File: src/rtl/dl_enc_pkg.sv
// Shared widths and types for the pending-vector encoder slice.
package dl_enc_pkg;

  localparam int ENC_OUT_W = 5;
  localparam int ENC_IN_W  = 32;

  typedef logic [ENC_OUT_W-1:0] enc_idx_t;
  typedef logic [ENC_IN_W-1:0]  enc_vec_t;

endpackage

File: src/rtl/dl_ffs_32p5p.sv
// Combinational find-first-set: reports the lowest set bit of vec and whether any bit is set.
module dl_ffs_32p5p
  import dl_enc_pkg::*;
#(
  parameter int W_IDX = ENC_OUT_W,
  parameter int W_VEC = 2**W_IDX
) (
  input  logic [W_VEC-1:0] vec,
  output logic [W_IDX-1:0] idx,
  output logic             found
);

  // Scan from the top down so the lowest set bit is the last one written.
  always_comb begin
    idx   = '0;
    found = 1'b0;
    for (int i = W_VEC-1; i >= 0; i--) begin
      if (vec[i]) begin
        idx   = W_IDX'(i);
        found = 1'b1;
      end
    end
  end

endmodule

File: src/rtl/dl_pend_encoder_32p5p.sv
// Sequential 32-to-5 encoder: accumulates event bits into a pending vector and
// hands them out one index at a time over a valid/ready handshake.
// Build option: define DL_PEND_ENC_RR_EN for round-robin selection; otherwise the
// lowest pending index is always presented first.
module dl_pend_encoder_32p5p
  import dl_enc_pkg::*;
#(
  parameter int OUTPUT_WIDTH = ENC_OUT_W,
  parameter int INPUT_WIDTH  = 2**OUTPUT_WIDTH
) (
  input  logic                    clk,
  input  logic                    rst_n,
  input  logic                    in_vld,
  input  logic [INPUT_WIDTH-1:0]  in,
  output logic                    out_vld,
  input  logic                    out_rdy,
  output logic [OUTPUT_WIDTH-1:0] out_idx,
  output logic [INPUT_WIDTH-1:0]  pend,
  output logic                    ovf,
  input  logic                    ovf_clr
);

  logic                    pop;
  logic [INPUT_WIDTH-1:0]  clr_mask;
  logic [INPUT_WIDTH-1:0]  set_mask;
  logic [INPUT_WIDTH-1:0]  pend_d;
  logic                    ovf_d;
  logic [OUTPUT_WIDTH-1:0] sel_idx;
  logic                    sel_found;

  assign pop      = out_vld & out_rdy;
  assign set_mask = in_vld ? in : '0;
  // A set on the same bit as the retiring pop keeps the bit pending.
  assign pend_d   = (pend & ~clr_mask) | set_mask;

  // Retire only the index being accepted this cycle.
  always_comb begin
    clr_mask = '0;
    if (pop) clr_mask[out_idx] = 1'b1;
  end

  // Sticky overflow: a new overflow beats a simultaneous clear.
  always_comb begin
    ovf_d = ovf;
    if (ovf_clr) ovf_d = 1'b0;
    if ((set_mask & pend & ~clr_mask) != '0) ovf_d = 1'b1;
  end

`ifdef DL_PEND_ENC_RR_EN
  logic [OUTPUT_WIDTH-1:0] ptr;
  logic [OUTPUT_WIDTH-1:0] ptr_d;
  logic [INPUT_WIDTH-1:0]  hi_mask;
  logic [OUTPUT_WIDTH-1:0] idx_hi;
  logic [OUTPUT_WIDTH-1:0] idx_all;
  logic                    found_hi;
  logic                    found_all;

  // The search starts just past the index accepted this cycle, so the
  // bit just served goes to the back of the line immediately.
  assign ptr_d = pop ? out_idx : ptr;

  // Bits strictly above the pointer form the first search window.
  always_comb begin
    hi_mask = '0;
    for (int i = 0; i < INPUT_WIDTH; i++) hi_mask[i] = (i > int'(ptr_d));
  end

  dl_ffs_32p5p #(.W_IDX(OUTPUT_WIDTH)) u_ffs_hi (
    .vec   (pend_d & hi_mask),
    .idx   (idx_hi),
    .found (found_hi)
  );

  dl_ffs_32p5p #(.W_IDX(OUTPUT_WIDTH)) u_ffs_all (
    .vec   (pend_d),
    .idx   (idx_all),
    .found (found_all)
  );

  assign sel_idx   = found_hi ? idx_hi : idx_all;
  assign sel_found = found_all;

  // Round-robin pointer remembers the last accepted index; reset points at the top bit.
  always_ff @(posedge clk) begin
    if (!rst_n) ptr <= '1;
    else        ptr <= ptr_d;
  end
`else
  dl_ffs_32p5p #(.W_IDX(OUTPUT_WIDTH)) u_ffs (
    .vec   (pend_d),
    .idx   (sel_idx),
    .found (sel_found)
  );
`endif

  // Pending vector and presented index are both registered from pend_d, so an
  // accept or a new event is reflected one edge later with no bubble.
  always_ff @(posedge clk) begin
    if (!rst_n) begin
      pend    <= '0;
      out_vld <= 1'b0;
      out_idx <= '0;
      ovf     <= 1'b0;
    end else begin
      pend    <= pend_d;
      out_vld <= sel_found;
      if (sel_found) out_idx <= sel_idx;
      ovf     <= ovf_d;
    end
  end

endmodule

File: config.mk
export PLATFORM = asap7
export DESIGN_NAME = dl_pend_encoder_32p5p
export DESIGN_NICKNAME = d
export VERILOG_FILES = /design/src/rtl/dl_enc_pkg.sv /design/src/rtl/dl_ffs_32p5p.sv /design/src/rtl/dl_pend_encoder_32p5p.sv
export SDC_FILE = /design/constraint.sdc
export NUM_CORES = 1
export LEC_CHECK = 0
export BUFFER_PORTS_ARGS = -buffer_cell BUFx4_ASAP7_75t_R
export CAP_MARGIN = 20
export CORE_MARGIN = 2.5
export CORE_UTILIZATION = 54
export CORNER = TC
export DETAILED_ROUTE_END_ITERATION = 6
export GPL_TIMING_DRIVEN = 0
export PLACE_DENSITY = 0.92
export SLEW_MARGIN = 10
export SYNTH_ARGS = -nofsm -noshare
export SYNTH_HDL_FRONTEND = slang
export SYNTH_HIERARCHICAL = 1
export SYNTH_MINIMUM_KEEP_SIZE = 0
export SYNTH_SLANG_ARGS = --single-unit
File: constraint.sdc
# times in ps, capacitances in fF
create_clock -name clk -period 593 [get_ports clk]
set_input_delay 88.95 -clock clk [delete_from_list [all_inputs] [get_ports clk]]
set_output_delay 88.95 -clock clk [all_outputs]
set_load 0.5 [all_outputs]
==> results of run 1 <==
-- worst max-delay path, cell delays in order, from the launching register on --
cell and delay (ps):
DFFHQNx1 84, OR3x1 51, OR5x1 54, AO22x1 35, AO21x1 24, AO21x1 21
AO221x1 29, OA211x2 38, OR5x1 46, OA211x2 39, OA21x2 24, INVx1 11
NAND2x1 8, OA211x2 36
-- routing by layer --
metal  track usage [%]  part of all wire, %  vias to the layer above
M7                   0                    0                        -
M5                3.35                  7.1                        0
M4                2.78                   14                       65
M3                14.5                   47                      285
M1                   -                    -                     1325
M2                14.0                   32                     1788
M6                   0                    0                        0
-- kinds of logic after synthesis --
family,Yosys count,share of synthesized area [%]
buf+inv,77,10.7
compound gates,110,31.1
flops,39,29.9
simple gates,116,28.3
-- layout make-up --
type / count / area share, %
sequential: 39 / 23.7
multi-input combinational: 226 / 47.1
tap: 60 / 3.65
clock buffer: 8 / 1.49
inverter: 63 / 6.02
buffer: 14 / 2.46
timing repair buffer: 73 / 15.5
-- layout by cell type (no fill, tap or decap), types with 2 or more instances in the layout --
cell type / Yosys / final
AO32x1: 4 / 4
AOI211x1: 2 / 2
AO221x1: 2 / 2
BUFx4: 0 / 73
OA21x2: 41 / 41
INVx2: 4 / 4
DFFHQNx1: 39 / 39
NOR2x1: 13 / 13
AO21x1: 33 / 33
BUFx6f: 2 / 2
AO22x1: 7 / 7
AND3x1: 11 / 11
OA31x2: 3 / 3
OR3x1: 17 / 17
INVx1: 57 / 57
OR2x2: 9 / 9
BUFx2: 11 / 18
AOI21x1: 7 / 7
OR4x1: 9 / 9
OR5x1: 8 / 8
OA211x2: 11 / 11
AND2x2: 40 / 40
NAND2x1: 6 / 6
-- worst max path at each step --
stage                          start         end
after floorplan               in_vld  out_idx[0]
after global placement        in_vld  out_idx[0]
after detailed placement      in_vld  out_idx[0]
after CTS                 out_idx[1]  out_idx[0]
after global routing      out_idx[2]  out_idx[0]
final                     out_idx[2]  out_idx[0]
-- cells in the mapped netlist, drive strengths merged --
cell type	count
AO21	33
OR4	9
NAND2	6
AOI211	2
AO221	2
OR3	18
OA21	41
OR2	10
INV	63
OR5	8
BUF	14
OA31	3
AOI21	7
DFFHQN	39
NOR2	13
NAND3	1
AO22	7
AO32	4
AND2	40
OA211	11
AND3	11
-- flip-flops by register name, indices dropped and copies added (netlist names) --
name and count:
out_vld 1, pend 32, ovf 1, out_idx 5
-- stage by stage --
stage / cell area, um^2 / hold slack [ps] / total power, mW / setup WS [ps]
floorplan: 38.1 / 86.7 / 0.135 / 82.7
global placement: 47.3 / 90.1 / 0.156 / 42.6
detailed placement: 47.3 / 90.8 / 0.157 / 41.7
CTS: 48.0 / 63.1 / 0.198 / 91.4
global route: 48.0 / 60.8 / 0.203 / 78.4
finish: 48.0 / 65.0 / 0.198 / 87.0
-- power breakdown --
part / switching, mW / internal, mW
logic: 0.0307 / 0.0381
clock network: 0.0248 / 0.0189
registers: 0.00256 / 0.0829
==> flow_metrics.tcl, run 1 <==
set metrics [dict create \
    wl_m2_um 346 \
    clock_path_buffers 2 \
    start_util_pct 56.5 \
    wire_per_inst_um 2.25 \
    final_antenna_net_count 0 \
    static-leakage-power_nw 44.6 \
    drt_pass1_iterations 4 \
    min_to "pend[20]" \
    route.final.wire_length_um 1090 \
    min_period_ps 506 \
    final.period_utilization_pct 85.3 \
    cts_num_sinks 39 \
    cp_max_fo 6 \
    initialDrtViolationCount 75 \
    synth-seq-area-share_pct 29.9 \
    min-delay-path-class "in -> reg" \
    cts_tree "built" \
    clock_skew_ps 5.12 \
    floorplan.die_area_um2 179 \
    ctsHoldBuffers 0 \
    first_pass_grt_wire_length_um 1610 \
    layout.nets 459 \
    layout.filler_cells 381 \
    worst_setup_start_kind "flop" \
    rsz0062_at_grt "no" \
    synth_nets 379 \
    fin_util_pct 71.2 \
    ctsHtreeMaxLevel 2 \
    chipHeight_um 13.4 \
    cts_buf_count 5 \
    setup-violations-final 0 \
    grt_util_all_layers_pct 7.13 \
    synth.top_cells.by_area "DFFHQNx1, OA21x2, AND2x2" \
    reg2reg_to "out_idx[0]" \
    worstSkewPairLatency_ps 54 \
    finalHoldViolCount 0 \
    max_slew_margin_pct 75.0 \
    synthesized_area_per_cell_um2 0.111 \
    synthDistinctLibCells 28 \
    dr_wl_m4_um 147 \
    drive_gt1_share_pct 49.2 \
    r2r_slack_ps 87 \
    slew_viol_final 0 \
    peak_supply_drop_mv 1.28 \
    place.gp.congestion 0.573 \
    via_count 3463 \
    routed_via_density 7.17 \
    number_of_global_route_vias_before_repair 3112 \
    power_per_cell_area_nw_per_um2 4130 \
    totalNegativeSetupSlack_ps 0 \
    drc 0 \
    chipWidth_um 13.4 \
    run_status "finished clean" \
    diodes 0 \
    post-dp-hpwl_um 899 \
    cts_resized 0 \
    post_layout_nonfiller_instances 483 \
    globalRouteOverflowTotal 0 \
    ioPinCount 76 \
    number_of_cell_rows 30 \
    ff2ff_path_depth 13 \
    critical_path.reg2reg.startpoint "out_idx[2]" \
    m3_length_um 514 \
    areaGrowthSynthToFinish_pct 26.1 \
    min_from "rst_n" \
    portBuffers 73 \
    grt_start_max_net_pins 12 \
    cts_root_buffer "BUFx2" \
    crit_required_ps 644 \
    fmax_mhz 1980 \
    ff_latch_area_um2 11.4 \
    synth_cells 342 \
    synthDominantAreaCellType "DFFHQNx1" \
    critical_path.endpoint_type "flop" \
    core_um2 67.4 \
    post-synth-top-area-fraction_pct 29.9 \
    cts_setup_buffers 0 \
    setup.worst_path.class "reg -> reg" \
    worst_setup_hold_path_clk_slew_ps 36 \
    synth-seq-cells 39 \
    dp.cells 475 \
    max_slew.worst_pin.slew_ps 79.8 \
    crit_arrival_ps 557 \
    hold_depth 2 \
    multiInputGateArea_um2 22.6 \
    cap_viol_max_count 0 \
    post_synth_instance_area_um2 38.1 \
    ys.warnings.count 33 \
]
Note: power is estimated with default switching activity, not from simulation.
==> inputs of run 2 (changes only) <==
Settings changed: GPL_TIMING_DRIVEN 0 to default.
==> flow_metrics.tcl, run 2 (synthesized netlist as in run 1, its figures left out) <==
set metrics [dict create \
    total_buffers_and_inverters_traversed_by_the_critical_path 3 \
    peak_supply_drop_mv 1.20 \
    critical_path.top_delay_family "simple AND/OR/NAND/NOR gates" \
    reg_top3 "pend x32, out_idx x5" \
    chipHeight_um 13.4 \
    largest_register_ff_count 32 \
    worst_setup_start_kind "flop" \
    drt_pass1_iterations 4 \
    worstPathCellList "INVx4 -> OR4x1 -> BUFx3 -> OA21x2 -> AO21x1 -> OR4x1 -> OR5x1 -> NOR2x1 -> AND3x1 -> INVx1 -> NAND2x1 -> OA211x2" \
    diodes 0 \
    cts_num_sinks 39 \
    core_um2 67.4 \
    areaGrowthSynthToFinish_pct 23.0 \
    post_layout_nonfiller_instances 470 \
    rsz0062_at_grt "no" \
    cts_root_buffer "BUFx2" \
    portBuffers 75 \
    run_status "finished clean" \
    min-delay-path-class "in -> reg" \
    globalRouteOverflowTotal 0 \
    dp.cells 464 \
    timing.critical_path.mode_cell "OR4x1" \
    number_of_global_route_vias_before_repair 3072 \
    crit_path_top_delay_cell "DFFHQNx1" \
    first_pass_grt_wire_length_um 1610 \
    route.final.wire_length_um 1060 \
    final.period_utilization_pct 84.1 \
    drive_gt1_share_pct 47.6 \
    cts_buf_count 5 \
    max_slew_margin_pct 70.8 \
    timing.critical_path.slowest_cell_delay_ps 83 \
    fmax_mhz 2010 \
    drc 0 \
    critical_path.endpoint_type "flop" \
    cts_tree "built" \
    worst_setup_hold_path_clk_slew_ps 35 \
    post-dp-hpwl_um 872 \
    cap_viol_max_count 0 \
    routed_via_density 7.10 \
    mostFrequentLayoutCells "BUFx4, INVx1, OA21x2, AND2x2, DFFHQNx1" \
    finalHoldViolCount 0 \
    ctsHoldBuffers 0 \
    cp_max_fo 11 \
    via_count 3339 \
    clock_path_buffers 2 \
    final_antenna_net_count 0 \
    ctsHtreeMaxLevel 2 \
    crit_required_ps 634 \
    slew_viol_final 0 \
    cts_resized 0 \
    power_per_cell_area_nw_per_um2 4020 \
    max_slew.worst_pin.slew_ps 93.5 \
    layout_commonest_cell "BUFx4" \
    setup-violations-final 0 \
    crit_arrival_ps 539 \
    chipWidth_um 13.4 \
    wire_per_inst_um 2.26 \
    worstSkewPairLatency_ps 53 \
    clock_skew_ps 4.94 \
    grt_util_all_layers_pct 7.02 \
    largest-register "pend" \
    totalNegativeSetupSlack_ps 0 \
    place.gp.congestion 0.572 \
    cts_setup_buffers 0 \
    initialDrtViolationCount 109 \
    start_util_pct 56.5 \
    ioPinCount 76 \
    min_period_ps 498 \
    setup.worst_path.class "reg -> reg" \
    preCtsSetupSlack_ps 67.7 \
    grt_start_max_net_pins 47 \
    static-leakage-power_nw 42.7 \
    layout.nets 448 \
    number_of_cell_rows 30 \
    floorplan.die_area_um2 179 \
    layout_setup_ws_ps 94.5 \
]
## run 2: tightest hold or removal path, cell delays in order
cell	delay [ps]
BUFx4	22
AO21x1	24
AND2x2	20
## run 2: power by group
part	switching (mW)	internal, mW	total [mW]
registers	0.00257	0.0829	0.0855
clock network	0.0243	0.0103	0.0347
logic	0.0307	0.0375	0.0682
## run 2: stage by stage
| stage | hold slack [ps] | util (%) | power (mW) | cell area [um^2] |
|---|---|---|---|---|
| finish | 82.9 | 69.5 | 0.188 | 46.8 |
| global route | 82.6 | 69.5 | 0.193 | 46.8 |
| CTS | 83.7 | 69.5 | 0.187 | 46.8 |
| detailed placement | 91.9 | 68.8 | 0.156 | 46.4 |
| global placement | 91.6 | 68.8 | 0.156 | 46.4 |
| floorplan | 86.7 | - | 0.135 | 38.1 |
## run 2: final cells by class
type	count	area, um^2
inverter	63	2.89
tap	60	1.75
clock buffer	6	0.437
fill	364	20.6
sequential	39	11.4
multi-input combinational	226	22.6
timing repair buffer	76	7.74
## run 2: path summary, 6_finish.rpt
kind / startpoint / end / slack [ps] / cells past startpoint
worst min-delay path: in[23] / pend[23] / 83 / 3
worst max-delay path: out_idx[1] / out_idx[3] / 95 / 12
worst max register to register: out_idx[1] / out_idx[3] / 95 / 12
worst min register to register: pend[31] / pend[31] / 91 / 3
## run 2: routing by layer
metal	wire length [um]	vias to the layer above	GRT usage (%)
M7	0	-	0
M3	514	286	14.4
M5	63	2	2.61
M6	0	0	0
M2	331	1696	13.7
M1	-	1300	-
M4	151	55	3.29
